### config.mk
export PLATFORM = asap7
export DESIGN_NAME = temporal_encoder
export DESIGN_NICKNAME = d
export VERILOG_FILES = /design/src/rtl/temporal_pkg.sv /design/src/rtl/temporal_encoder_pulse_gen.sv /design/src/rtl/temporal_encoder.sv
export SDC_FILE = /design/constraint.sdc
export NUM_CORES = 1
export LEC_CHECK = 0
export BUFFER_PORTS_ARGS = -buffer_cell BUFx2_ASAP7_75t_R
export CORE_MARGIN = 1
export CORE_UTILIZATION = 30
export CORNER = BC
export DETAILED_ROUTE_END_ITERATION = 6
export PLACE_DENSITY = 0.48
export SLEW_MARGIN = 20
export SYNTH_ARGS = -nofsm -noshare
export SYNTH_HDL_FRONTEND = slang
export SYNTH_HIERARCHICAL = 1
export SYNTH_MINIMUM_KEEP_SIZE = 0
export SYNTH_SLANG_ARGS = --single-unit
### constraint.sdc
# times in ps, capacitances in fF
create_clock -name aclk -period 351 [get_ports aclk]
set_clock_uncertainty 15 [all_clocks]
set_input_delay 0 -clock aclk [delete_from_list [all_inputs] [get_ports aclk]]
set_output_delay 0 -clock aclk [all_outputs]
set_load 0.5 [all_outputs]
### src/rtl/temporal_pkg.sv
// Types shared by the temporal encoder and the downstream temporal decoder.
package temporal_pkg;

    // Gamma-cycle sequencer states.
    typedef enum logic [1:0] {
        IDLE  = 2'd0,
        SETUP = 2'd1,
        RUN   = 2'd2
    } enc_state_t;

endpackage

### src/rtl/temporal_encoder_pulse_gen.sv
// Per-channel spike generator: latches one channel's value on load and raises
// a registered spike while the gamma counter sits inside [v, v+PW-1].
module pulse_gen
    import temporal_pkg::*;
#(
    parameter int GAMMA_CYCLE_WIDTH = 16,
    parameter int PULSE_WIDTH       = 8,
    parameter int VAL_W             = $clog2(GAMMA_CYCLE_WIDTH)
) (
    input  logic             aclk,
    input  logic             grst,
    input  logic             load,
    input  logic [VAL_W-1:0] value,
    input  logic             nospike,
    input  logic [VAL_W-1:0] gcnt,
    input  logic             run,
    output logic             spike
);

    // One extra bit keeps v+PW-1 from wrapping; the pulse is truncated for
    // free because gcnt never exceeds G-1.
    localparam logic [VAL_W:0] PW_M1 = (VAL_W+1)'(PULSE_WIDTH - 1);

    logic [VAL_W-1:0] value_q;
    logic             nospike_q;
    logic [VAL_W:0]   win_lo;
    logic [VAL_W:0]   win_hi;
    logic [VAL_W:0]   t_ext;
    logic             hit;

    assign win_lo = {1'b0, value_q};
    assign win_hi = win_lo + PW_M1;
    assign t_ext  = {1'b0, gcnt};
    assign hit    = run && !nospike_q && (t_ext >= win_lo) && (t_ext <= win_hi);

    // Latch the channel value on accept; gcnt/run arrive as next-cycle values
    // so the spike register lines up with the counter.
    always_ff @(posedge aclk) begin
        if (grst) begin
            value_q   <= '0;
            nospike_q <= 1'b1;
            spike     <= 1'b0;
        end else begin
            if (load) begin
                value_q   <= value;
                nospike_q <= nospike;
            end
            spike <= hit;
        end
    end

endmodule

### src/rtl/temporal_encoder.sv
// Race-logic temporal encoder: plays each accepted vector as one gamma cycle
// (a one-cycle set pulse, then G RUN cycles with per-channel spikes).
//
// state | meaning
// IDLE  | waiting for a vector, in_ready high
// SETUP | set pulse out, downstream latches arming
// RUN   | gcnt counts 0..G-1, spikes play out; ready again on the last cycle
module temporal_encoder
    import temporal_pkg::*;
#(
    parameter int GAMMA_CYCLE_WIDTH = 16,
    parameter int PULSE_WIDTH       = 8,
    parameter int NUM_CH            = 2,
    parameter int VAL_W             = $clog2(GAMMA_CYCLE_WIDTH)
) (
    input  logic                    aclk,
    input  logic                    grst,
    input  logic                    in_valid,
    output logic                    in_ready,
    input  logic [NUM_CH*VAL_W-1:0] in_value,
    input  logic [NUM_CH-1:0]       in_nospike,
    output logic                    set,
    output logic [NUM_CH-1:0]       spike,
    output logic                    gamma_last
);

    localparam logic [VAL_W-1:0] G_LAST = VAL_W'(GAMMA_CYCLE_WIDTH - 1);

    enc_state_t       state;
    enc_state_t       state_nxt;
    logic [VAL_W-1:0] gcnt;
    logic [VAL_W-1:0] gcnt_nxt;
    logic             accept;
    logic             run_nxt;

    assign in_ready = !grst && ((state == IDLE) || ((state == RUN) && (gcnt == G_LAST)));
    assign accept   = in_valid && in_ready;
    assign run_nxt  = (state_nxt == RUN);

    // Next-state and gamma counter update.
    always_comb begin
        state_nxt = state;
        gcnt_nxt  = gcnt;
        unique case (state)
            IDLE: begin
                if (accept) state_nxt = SETUP;
            end
            SETUP: begin
                state_nxt = RUN;
                gcnt_nxt  = '0;
            end
            RUN: begin
                if (gcnt != G_LAST) begin
                    gcnt_nxt = gcnt + 1'b1;
                end else begin
                    gcnt_nxt  = '0;
                    state_nxt = accept ? SETUP : IDLE;
                end
            end
            default: begin
                state_nxt = IDLE;
                gcnt_nxt  = '0;
            end
        endcase
    end

    // State register plus registered set / gamma_last derived from next state.
    always_ff @(posedge aclk) begin
        if (grst) begin
            state      <= IDLE;
            gcnt       <= '0;
            set        <= 1'b0;
            gamma_last <= 1'b0;
        end else begin
            state      <= state_nxt;
            gcnt       <= gcnt_nxt;
            set        <= (state_nxt == SETUP);
            gamma_last <= run_nxt && (gcnt_nxt == G_LAST);
        end
    end

    for (genvar i = 0; i < NUM_CH; i++) begin : g_ch
        pulse_gen #(
            .GAMMA_CYCLE_WIDTH(GAMMA_CYCLE_WIDTH),
            .PULSE_WIDTH      (PULSE_WIDTH),
            .VAL_W            (VAL_W)
        ) u_pulse_gen (
            .aclk   (aclk),
            .grst   (grst),
            .load   (accept),
            .value  (in_value[i*VAL_W +: VAL_W]),
            .nospike(in_nospike[i]),
            .gcnt   (gcnt_nxt),
            .run    (run_nxt),
            .spike  (spike[i])
        );
    end

endmodule

# == Yosys cells after proc, flatten, opt, wreduce, memory -nomap -nowiden ==
# Cells that the tools add are included.
# word_totals
elab_cells,45
out_inout_bits,5
ff_bits,20
# classes
order_cmp,4
reduce_logical,15
mux,6
add_sub_neg,3
eq_ne,7
# op_table
op,count
"4-bit by 3-bit adder with 5-bit output, second input constant",2
4-bit by 5-bit less-or-equal comparator with 1-bit output,2
1-bit logical AND,10
"4-bit == test, second input constant",2
4-bit greater-or-equal comparator,2
4-bit case mux with 2 select lines,1
2-bit case mux with 3 select lines,1
"4-bit by 1-bit adder with 4-bit output, second input constant",1
"2-bit by 1-bit == test with 1-bit output, second input constant",2
"2-bit == test, second input constant",2
2-bit two-way mux,2
4-bit two-way mux,1
"4-bit != test, second input constant",1
1-bit logical NOT,3
2-bit logical NOT,1
1-bit logical OR,1
1-bit two-way mux,1

# == Logic depth before layout (Yosys ltp) ==
# Gate-level depths: netlist (run 1).
# logic_depth
depth_word,12
mapped_depth,7
depth_no_buf,7

# == By module ==
# Netlist (run 1), hierarchy kept.
# modules_own_cells
module,instances,cells_each,area_per_inst_um2
pulse_gen,2,30,4.039
temporal_encoder,1,38,4.943

# == Worst setup path before layout (run 1) ==
# No wires, ideal clock.
# synth_path
path_type,register to register
start,reg state[1]
end,reg g_ch[0].u_pulse_gen.spike
setup_time_ps,15.0
path_slack_ps,135.6
n_path_buf,0
path_stages_with_launch,7
t_arrival_ps,185.3
period_less_slack_ps,215.4
cell_sequence,DFFHQNx1 -> OR4x2 -> XOR2x2 -> AND2x2 -> XOR2x2 -> AND2x2 -> OA21x2
# synth_between
word_cells_on_any_way,18
# synth_rtl
element,line,text
start: declaration,temporal_encoder.sv:29,enc_state_t state;
start signal: assignment,temporal_encoder.sv:75,state <= state_nxt;
2-bit == test / 2-bit logical NOT (equally long branches),temporal_encoder.sv:44,unique case (state)
4-bit case mux with 2 select lines (*),temporal_encoder.sv:44,
net gcnt_nxt[3],temporal_encoder.sv:32,logic [VAL_W-1:0] gcnt_nxt;
4-bit greater-or-equal comparator,temporal_encoder_pulse_gen.sv:34,assign hit = run && !nospike_q && (t_ext >= win_lo) && (t_ext <= win_hi);
1-bit logical AND,temporal_encoder_pulse_gen.sv:34,
1-bit logical AND (*),temporal_encoder_pulse_gen.sv:34,
end signal: assignment,temporal_encoder_pulse_gen.sv:48,spike <= hit;
end: declaration,temporal_encoder_pulse_gen.sv:17,output logic spike
# Mark *: on every way through the listed nets, which the timed path passes. The rest lies on a longest branch.
# A chain may end at the register's enable or synchronous reset.

# == Worst setup path after layout (run 1) ==
# layout_path
start,reg gcnt[0]
end,reg g_ch[1].u_pulse_gen.value_q[2]
# layout_between
elab_chain_len,5
# layout_rtl
element,line,text
start: declaration,temporal_encoder.sv:31,logic [VAL_W-1:0] gcnt;
start signal: assignment,temporal_encoder.sv:76,gcnt <= gcnt_nxt;
4-bit == test,temporal_encoder.sv:36,assign in_ready = !grst && ((state == IDLE) || ((state == RUN) && (gcnt == G_LAST)));
1-bit logical AND,temporal_encoder.sv:36,
1-bit logical OR,temporal_encoder.sv:36,
1-bit logical AND,temporal_encoder.sv:36,
1-bit logical AND,temporal_encoder.sv:37,assign accept = in_valid && in_ready;
net accept,temporal_encoder.sv:33,logic accept;
end signal: assignment,temporal_encoder_pulse_gen.sv:45,value_q <= value;
end: declaration,temporal_encoder_pulse_gen.sv:24,logic [VAL_W-1:0] value_q;
# The timed path passes the listed nets, and every way through them passes these cells.

==> metrics.md, run 1 <==
| Metric | Value |
|---|---|
| Status | `complete, no violations` |
| Fin Setup TNS | `0 ps` |
| Congestion Overflow GR | `0` |
| Largest area contributor in the netlist | `DFFHQNx1` |
| Tmin final | `233 ps` |
| Fmax achieved | `4.30 GHz` |
| Critical Path AT | `245 ps` |
| Worst Max-Slew Pin Slew | `67.5 ps` |
| Total track usage | `0.0410` |
| Synthesized area per cell | `0.133 sq um` |
| Data required time at the worst endpoint | `363 ps` |
| Clock Latency Late Sink | `34 ps` |
| Chip height | `8.59 um` |
| Hold Path Class | `in2reg` |
| Yosys warns | `34` |
| Number of distinct library cells after synthesis | `21` |
| Top cell type's share of synthesized area | `0.426` |
| Ratio of cells with drive above 1 in the final layout | `0.610` |
| DPL Wire Length | `177 um` |
| Register area | `5.54 sq um` |
| Initial core utilization | `0.308` |
| Die ar. | `73.7 sq um` |
| Num CTS Buffers | `3` |
| RSZ-0062 raised after global routing | `no` |
| Area of the multi-input gates | `6.97 sq um` |
| Io pins | `18` |
| Largest net degree at the start of global routing | `14` |
| First-pass DRT Iterations | `2` |
| CP Class | `reg2reg` |
| Mapped Cells | `98` |
| Max IR drop VDD | `0.00190 V` |
| Total of max-cap violations | `0` |
| Area grow syn2layout | `42.1%` |
| First-pass GRT wire length | `393 um` |
| Worst setup SP type | `flop` |
| Number of fillers in the final layout | `224` |
| Initial DRC Count | `21` |
| Clk Tree Root Cell | `BUFx2` |
| Most common library cells after synthesis | `DFFHQNx1 (19), NAND2x1 (14), INVx1 (10), OA211x2 (10), AND2x2 (8)` |
| CP max FO | `10` |
| Nets@finish | `168` |
| Vias per cell | `5.22` |
| Remaining DRCs | `0` |
| Final hold violation count | `0` |
| Clock-pin slew on the worst setup and hold paths | `24 ps` |
| Power Dens Cells | `9220 nW/um^2` |
| Post-DR wirelength/cell | `1.13 um` |
| Dpl cells | `162` |
| Top post-synthesis cells by area | `DFFHQNx1 (43%), NAND2x1 (9.4%), OA211x2 (9.0%)` |
| Via count | `1,055` |
| Primary FF master, synth | `DFFHQNx1` |
| Core Box Area | `42.3 sq um` |
| Mapped Nets | `111` |
| Post-Syn Area | `13.0 sq um` |
| Max_slew headroom | `0.789` |
| Post-synth ARST share | `0` |
| Final Non-Filler Cells | `202` |
| Setup violations, final | `0` |
| Final WL | `228 um` |
| Period utilization | `0.663` |
| IO Port Bufs | `17` |
| H-tree Lvls | `1` |
| Post-synthesis sequential area ratio | `0.426` |
| Worst setup EP type | `flop` |
| Final slew viol count | `0` |
| Static leakage | `0.0115 uW` |
| Vias in the first global route | `941` |
| ANT cells | `0` |
| #FFs+latches synth | `19` |
| Finished Cell Area | `18.5 sq um` |
| Final Wtd Congestion | `0.485` |
| Max clock buf depth | `2` |
| Count leader, synth | `DFFHQNx1` |
| Die W | `8.59 um` |
| DP Area | `15.6 sq um` |
| Row Count | `24` |
| Clock Sinks | `19` |
| ANT nets after route | `0` |
| CTS tree | `built` |
[layout by cell type, fill, tap and decap left out, types with 3 or more instances in the layout]
| cell type | count |
|---|---|
| AND3x1 | 7 |
| NOR2x1 | 3 |
| OA21x2 | 3 |
| OR2x2 | 3 |
| NAND2x1 | 14 |
| AND4x2 | 3 |
| DFFHQNx1 | 19 |
| XOR2x2 | 4 |
| INVx1 | 10 |
| BUFx2 | 57 |
| OA211x2 | 10 |
| AND2x2 | 8 |
[stage by stage]
stage / utilization / setup slack [ps] / hold WS [ps] / power, uW
after global placement: 0.368 / 129 / 0.123 / 124
after CTS: 0.437 / 120 / 0.0995 / 172
final: 0.437 / 118 / 1.50 / 171
after floorplan: - / 136 / -13.6 / 118
after global routing: 0.437 / 112 / 0.878 / 176
after detailed placement: 0.368 / 130 / 0.320 / 124
[routing by layer]
| layer | part of all wire | routed length, um | vias to the layer above | GRT usage |
|---|---|---|---|---|
| M6 | 0 | 0 | 0 | 0 |
| M7 | 0 | 0 | - | 0 |
| M1 | - | - | 452 | - |
| M3 | 0.47 | 108 | 48 | 0.0772 |
| M2 | 0.40 | 92 | 541 | 0.0853 |
| M4 | 0.066 | 15 | 14 | 0.0159 |
| M5 | 0.053 | 12 | 0 | 0.0218 |
[area by class of cell]
cell class / count / share of cell area
clock buffers: 4 / 0.0158
repair buffers: 53 / 0.209
flip-flops and latches: 19 / 0.299
multi-input cells: 68 / 0.377
well taps: 48 / 0.0757
inverters: 10 / 0.0236
[registers in the layout (all words and copies together), names as in the netlist]
name                        count
g_ch.u_pulse_gen/value_q        8
gcnt                            4
g_ch.u_pulse_gen/nospike_q      2
g_ch.u_pulse_gen/spike          2
state                           2
gamma_last                      1
[worst max-delay path, cell delays in order (launching register included)]
cell,delay (ps)
DFFHQNx1,54
OR4x1,35
NAND2x1,14
AND4x2,29
INVx1,26
NAND2x1,18
OA211x2,20
BUFx2,13
[worst paths after layout]
path                                    endpoint                           from  slack (ps)  depth (start not counted)
setup / recovery  g_ch[1].u_pulse_gen/value_q[2]                        gcnt[0]         118                          7
hold / removal     g_ch[1].u_pulse_gen/nospike_q                  in_nospike[1]           1                          5
hold reg to reg        g_ch[0].u_pulse_gen/spike  g_ch[0].u_pulse_gen/nospike_q          34                          2
setup reg to reg  g_ch[1].u_pulse_gen/value_q[2]                        gcnt[0]         118                          7
[power breakdown]
group          switching [uW]  internal, uW  leakage, uW
Combinational            13.2          24.4      0.00833
Sequential               5.34          86.8      0.00303
Clock                    25.7          15.3     0.000174
Total                    44.2           126       0.0115
[cell families after synthesis]
family,count (synthesis),share of synthesized area
compound gates,18,0.162
xor+xnor,4,0.0493
buf+inv,11,0.0392
flops,19,0.426
simple gates,46,0.324
[timing repair]
action	4_1_cts	5_1_grt
hold buffers	36	0
setup buffers	0	0
endpoints found under the hold margin	19	0
gates resized for setup	0	0
No activity file was read; power rests on OpenSTA's default activity.
==> run 2: changes to the inputs <==
Settings changed: ABC_AREA set to 1, PLACE_DENSITY 0.48 to 0.47.
Clock period 351 ps to 220 ps, I/O delays scaled along.
==> run 2 against run 1 <==
  * Worst hold slack better by 2.3 ps
  * Power grew 72%
  * Area after synthesis increased by 31%
  * Die area increased by 23%
  * Synthesized cell count increased by 38%
  * Clock power rose by 63%
  * Fmax grew 8.7%
  * Via count increased by 15%
  * Sequential share of layout area shrank 6.0 points
  * Largest cell class unchanged
  * Largest power group unchanged
==> metrics.md, run 2 <==
| Metric | Value |
|---|---|
| Data required time at the worst endpoint | `233 ps (-130 ps)` |
| Finished Cell Area | `23.1 sq um (+25%)` |
| Chip height | `9.53 um (+11%)` |
| Layout Utilization | `0.422 (-0.0149)` |
| Ratio of cells with drive above 1 in the final layout | `0.518 (-0.0926)` |
| Remaining DRCs | `0 (unchanged)` |
| Final slew viol count | `0 (unchanged)` |
| Max clock buf depth | `2 (unchanged)` |
| Synthesized area per cell | `0.126 sq um (-5.1%)` |
| Crit path from | `gcnt[0]` |
| ANT nets after route | `0 (unchanged)` |
| CTS tree | `built` |
| Final Wtd Congestion | `0.533 (+9.9%)` |
| Post-cts hold buffer count | `40 (+11%)` |
| R2r startpoint | `gcnt[0]` |
| Number of fillers in the final layout | `272 (+21%)` |
| Number of distinct library cells after synthesis | `25 (+19%)` |
| Tmin final | `214 ps (-18.7 ps)` |
| Mapped Cells | `135 (+38%)` |
| Most common cell after layout, fill and taps aside | `BUFx2` |
| Clock Sinks | `19 (unchanged)` |
| Hold Path Class | `in2reg` |
| Most frequent cells in the layout | `BUFx2 (61), NAND2x1 (23), INVx1 (20)` |
| Worst setup EP type | `flop` |
| Die W | `9.53 um (+11%)` |
| Most common library cells after synthesis | `NAND2x1 (23), INVx1 (20), DFFHQNx1 (19), NOR2x2 (10), NOR2x1 (9)` |
| Largest regs | `g_ch.u_pulse_gen/value_q (8), gcnt (4)` |
| Status | `complete, no violations` |
| Clk Tree Root Cell | `BUFx2` |
| Post-synth ARST share | `0 (unchanged)` |
| H-tree Lvls | `1 (unchanged)` |
| Critical Path AT | `227 ps (-18 ps)` |
| RSZ-0062 raised after global routing | `no` |
| ANT cells | `0 (unchanged)` |
| Num CTS Buffers | `3 (unchanged)` |
| Max FFs per register | `8 (unchanged)` |
| Critical Path, Cell by Cell | `NOR2x2 -> NAND2x1 -> AO21x2 -> NOR2x2 -> AND2x4 -> INVx2 -> OA21x2 -> BUFx2` |
| Setup crit end | `g_ch[0].u_pulse_gen/value_q[3]` |
| First-pass GRT wire length | `536 um (+36%)` |
| IO Port Bufs | `17 (unchanged)` |
| Final WL | `321 um (+41%)` |
| Via count | `1,216 (+15%)` |
| Top cell type's share of synthesized area | `0.325 (-0.100)` |
| Core Box Area | `54.7 sq um (+29%)` |
| Die ar. | `90.9 sq um (+23%)` |
| Total of max-cap violations | `0 (unchanged)` |
| Max_slew headroom | `0.817 (+0.0278)` |
| Mapped Nets | `148 (+33%)` |
| #FFs+latches synth | `19 (unchanged)` |
| Top post-synthesis cells by area | `DFFHQNx1 (33%), NAND2x1 (12%), NOR2x2 (8.6%)` |
| Power Dens Cells | `12,700 nW/um^2 (+38%)` |
| R2R setup slack | `6 ps (-112 ps)` |
| Nets@finish | `211 (+26%)` |
| Largest Register | `g_ch.u_pulse_gen/value_q` |
| Primary FF master, synth | `DFFHQNx1` |
| Max IR drop VDD | `0.00221 V (+16%)` |
| Row Count | `27 (+13%)` |
| Fin Setup TNS | `0 ps (unchanged)` |
| Post-Syn Area | `17.0 sq um (+31%)` |
| Number of cells on the worst hold path | `5 (unchanged)` |
| Static leakage | `0.0141 uW (+22%)` |
| CP Class | `reg2reg` |
| Clock-pin slew on the worst setup and hold paths | `25 ps (about the same)` |
| First-pass DRT Iterations | `3 (+1)` |
| Vias in the first global route | `1,290 (+37%)` |
| Area grow syn2layout | `35.6%` |
| CP dominant cell by count | `NOR2x2` |
| Post-synthesis sequential area ratio | `0.325 (-0.100)` |
| Fmax achieved | `4.67 GHz (+8.7%)` |
| Initial DRC Count | `10 (-52%)` |
| Register area | `5.54 sq um (unchanged)` |
| Worst setup SP type | `flop` |
| Final hold violation count | `0 (unchanged)` |
| DP Area | `19.9 sq um (+28%)` |
| Count leader, synth | `NAND2x1` |
| Global route hottest layer | `M3` |
| Period utilization | `0.973 (+0.310)` |
| Worst Max-Slew Pin Slew | `58.5 ps (-8.91 ps)` |
| Worst R2R End | `g_ch[0].u_pulse_gen/value_q[3]` |
| Setup bufs post-CTS | `0 (unchanged)` |
| Clock Latency Late Sink | `34 ps (about the same)` |
| CP max FO | `8 (-2)` |
| CP max stage cell | `DFFHQNx1` |
| Register-to-Register Path Depth | `8 (+1)` |
| Cts repair resizes | `0 (unchanged)` |
| Routing usage on M4 | `0.0175 (+0.00155)` |
| Total track usage | `0.0480 (+0.00703)` |
| M2 Use GR | `0.0883 (+0.00297)` |
| Yosys warns | `34 (unchanged)` |
| DPL Wire Length | `232 um (+31%)` |
| Area of the multi-input gates | `10.1 sq um (+44%)` |
| Congestion Overflow GR | `0 (unchanged)` |
| Setup violations, final | `0 (unchanged)` |
| Vias per cell | `4.84 (-7.2%)` |
| Initial core utilization | `0.311 (+0.00370)` |
| Post-DR wirelength/cell | `1.28 um (+13%)` |
| Largest stage delay on the critical path | `55 ps (about the same)` |
| Largest area contributor in the netlist | `DFFHQNx1` |
| M3 usage | `0.107 (+0.0301)` |
| Largest net degree at the start of global routing | `11 (-3)` |
| Io pins | `18 (unchanged)` |
-- run 2: cell types whose count changed in the layout (fill, tap and decap cells not counted), moves of 4 or more --
cell	change
AND3x1	-6
XOR2x2	-4
INVx1	+10
OAI21x1	+4
NOR2x2	+10
NOR2x1	+6
BUFx2	+4
AOI21x1	+8
OA211x2	-4
NAND2x1	+9
-- run 2: worst max-delay path: cells and delay by family, from the launching register on --
kind	cells	cell delay (ps)
simple gates	4	66
flops	1	55
compound gates	2	42
buf+inv	2	27
-- run 2: how the worst min path moves through the flow --
stage	start	end	slack, ps
global route	in_value[6]	g_ch[1].u_pulse_gen/value_q[2]	3
detailed placement	in_valid	state[0]	0.4
floorplan	grst	g_ch[0].u_pulse_gen/nospike_q	-15
global placement	in_valid	state[0]	0.2
finish	in_value[5]	g_ch[1].u_pulse_gen/value_q[1]	4
CTS	grst	g_ch[0].u_pulse_gen/nospike_q	3
-- run 2: cell type report --
class	instances	share of cell area
Clock buffer	4	0.0126
Inverter	23	0.0461
Multi-Input combinational cell	90	0.436
Sequential cell	19	0.240
Tap cell	54	0.0682
Timing Repair Buffer	61	0.198
-- run 2: cells by family after synthesis --
family | synth area share
flip-flops | 0.325
AND/OR/NAND/NOR | 0.369
AO/OA/AOI/OAI | 0.222
buffers and inverters | 0.0839
-- run 2: per-stage QoR --
| stage | std cells | setup slack, ps | hold WS [ps] | power, uW |
|---|---|---|---|---|
| after floorplan | 135 | 14.4 | -15.0 | 204 |
| after global placement | 207 | 9.82 | 0.156 | 215 |
| after detailed placement | 207 | 7.49 | 0.425 | 216 |
| after CTS | 251 | 7.10 | 2.89 | 295 |
| after global routing | 251 | 0.199 | 3.14 | 303 |
| final | 251 | 5.91 | 3.83 | 294 |
-- run 2: routing by layer --
metal / vias up / wire, um / share of wire
M3: 35 / 169 / 0.53
M1: 551 / - / -
M5: 0 / 9 / 0.028
M6: 0 / 0 / 0
M4: 11 / 18 / 0.056
M2: 619 / 123 / 0.38
M7: - / 0 / 0
-- run 2: report_power, final --
part           switching (uW)  total [uW]  internal, uW
combinational            36.8        77.4          40.6
sequential               10.7         150           139
clock                    42.4        66.8          24.4
total                    89.9         294           204
==> run 3: changes to the inputs <==
Settings changed: REMOVE_ABC_BUFFERS set to 1.
==> run 3 against run 2 <==
  * Fmax is 1.7% higher
  * Register-to-register slack gained 4 ps
  * Largest cell class unchanged
  * Final area rose by 0.32%
  * Worst setup slack improved by 3.6 ps
==> metrics.md, run 3 (synthesized netlist as in run 2, its figures left out) <==
| Metric | Value |
|---|---|
| Status | `complete, no violations` |
| Total track usage | `0.0436 (-0.00441)` |
| ANT nets after route | `0 (unchanged)` |
| CP max FO | `7 (-1)` |
| Ratio of cells with drive above 1 in the final layout | `0.520 (+0.00244)` |
| IO Port Bufs | `17 (unchanged)` |
| Power Dens Cells | `12,600 nW/um^2 (-0.68%)` |
| Clock Sinks | `19 (unchanged)` |
| Total of max-cap violations | `0 (unchanged)` |
| Max clock buf depth | `2 (unchanged)` |
| Vias per cell | `4.90 (+1.2%)` |
| Clock-pin slew on the worst setup and hold paths | `25 ps (about the same)` |
| Num CTS Buffers | `3 (unchanged)` |
| Via count | `1,235 (+1.6%)` |
| Setup bufs post-CTS | `0 (unchanged)` |
| Clock Latency Late Sink | `34 ps (about the same)` |
| Fmax achieved | `4.75 GHz (+1.7%)` |
| Critical Path AT | `233 ps (+6 ps)` |
| Static leakage | `0.0141 uW (+0.18%)` |
| Io pins | `18 (unchanged)` |
| Fin Setup TNS | `0 ps (unchanged)` |
| RSZ-0062 raised after global routing | `no` |
| Post-DR wirelength/cell | `1.13 um (-12%)` |
| M4 WL | `11 um (-39%)` |
| Remaining DRCs | `0 (unchanged)` |
| H-tree Lvls | `1 (unchanged)` |
| Initial core utilization | `0.311 (unchanged)` |
| Most common cell after layout, fill and taps aside | `BUFx2` |
| Hold Path Class | `in2reg` |
| Nets@finish | `212 (+0.47%)` |
| Data required time at the worst endpoint | `242 ps (+9 ps)` |
| First-pass GRT wire length | `508 um (-5.2%)` |
| Max FFs per register | `8 (unchanged)` |
| Worst setup EP type | `flop` |
| Largest net degree at the start of global routing | `11 (unchanged)` |
| Tmin final | `211 ps (-3.59 ps)` |
| Worst hold slack | `4.09 ps (+0.259 ps)` |
| Core Box Area | `54.7 sq um (unchanged)` |
| Initial DRC Count | `35 (+25)` |
| ANT cells | `0 (unchanged)` |
| Final slew viol count | `0 (unchanged)` |
| Cts repair resizes | `0 (unchanged)` |
| Final Wtd Congestion | `0.529 (-0.79%)` |
| Post-cts hold buffer count | `41 (+2.5%)` |
| CTS tree | `built` |
| Max IR drop VDD | `0.00255 V (+15%)` |
| Max_slew headroom | `0.818 (+0.000850)` |
| Worst Max-Slew Pin Slew | `58.3 ps (-0.272 ps)` |
| First-pass DRT Iterations | `3 (unchanged)` |
| DR WL M3 | `148 um (-12%)` |
| Die W | `9.53 um (unchanged)` |
| Final hold violation count | `0 (unchanged)` |
| Total power | `293 uW (-0.37%)` |
| Most frequent cells in the layout | `BUFx2 (62), NAND2x1 (23), INVx1 (20)` |
| Worst setup SP type | `flop` |
| Congestion Overflow GR | `0 (unchanged)` |
| Clk Tree Root Cell | `BUFx2` |
| CP Class | `reg2reg` |
| Final WL | `285 um (-11%)` |
| Die ar. | `90.9 sq um (unchanged)` |
| Vias in the first global route | `1,274 (-1.2%)` |
| Row Count | `27 (unchanged)` |
| DPL Wire Length | `227 um (-2.2%)` |
| Largest regs | `g_ch.u_pulse_gen/value_q (8), gcnt (4)` |
| Chip height | `9.53 um (unchanged)` |
| Setup violations, final | `0 (unchanged)` |
| Post-route M2 wirelength | `119 um (-3.3%)` |
| Area grow syn2layout | `36.0%` |
| Largest Register | `g_ch.u_pulse_gen/value_q` |
| Period utilization | `0.957 (-0.0163)` |
-- run 3: changes by cell type in the layout (fill, tap and decap cells not counted), sizes merged --
cell and delta:
BUF +1
-- run 3: routing by layer --
metal	up-vias	track usage	share of wire
M3	37	0.0953	0.52
M5	0	0.0154	0.025
M2	631	0.0881	0.42
M1	553	-	-
M7	-	0	0
M6	0	0	0
M4	14	0.0115	0.039
-- run 3: power by group --
part	switching [uW]	internal [uW]	total, uW
clock network	41.5	24.4	65.9
registers	10.5	139	149
logic	36.3	41.0	77.3
total	88.4	204	293
-- run 3: final timing paths --
check / cells after the start / slack, ps / end / from
worst min register to register: 1 / 23 / g_ch[0].u_pulse_gen/nospike_q / g_ch[0].u_pulse_gen/nospike_q
worst max register to register: 9 / 9 / g_ch[1].u_pulse_gen/value_q[1] / gcnt[0]
worst max-delay path: 9 / 9 / g_ch[1].u_pulse_gen/value_q[1] / gcnt[0]
worst min-delay path: 5 / 4 / g_ch[0].u_pulse_gen/value_q[2] / in_value[2]
-- run 3: cell type report --
class	instances	area [sq um]
clock buffers	4	0.292
fillers	302	31.6
inverters	23	1.06
multi-input cells	90	10.1
flip-flops and latches	19	5.54
well taps	54	1.57
repair buffers	62	4.64
-- run 3: metrics by stage --
stage | setup WS (ps) | utilization | cells | instance area [sq um]
2_1_floorplan | 7.55 | - | 132 | 16.7
3_3_place_gp | 10.4 | 0.363 | 207 | 19.9
3_5_place_dp | 11.7 | 0.363 | 207 | 19.9
4_1_cts | 9.16 | 0.423 | 252 | 23.2
5_1_grt | 2.87 | 0.423 | 252 | 23.2
6_report | 9.50 | 0.423 | 252 | 23.2
-- run 3: critical path: stages, from the launching register on --
cell,delay [ps]
DFFHQNx1,52
NOR2x2,16
NAND2x1,15
AO21x2,22
NOR2x2,12
AND2x4,19
INVx2,13
NAND2x1,7
OA211x2,26
BUFx2,14
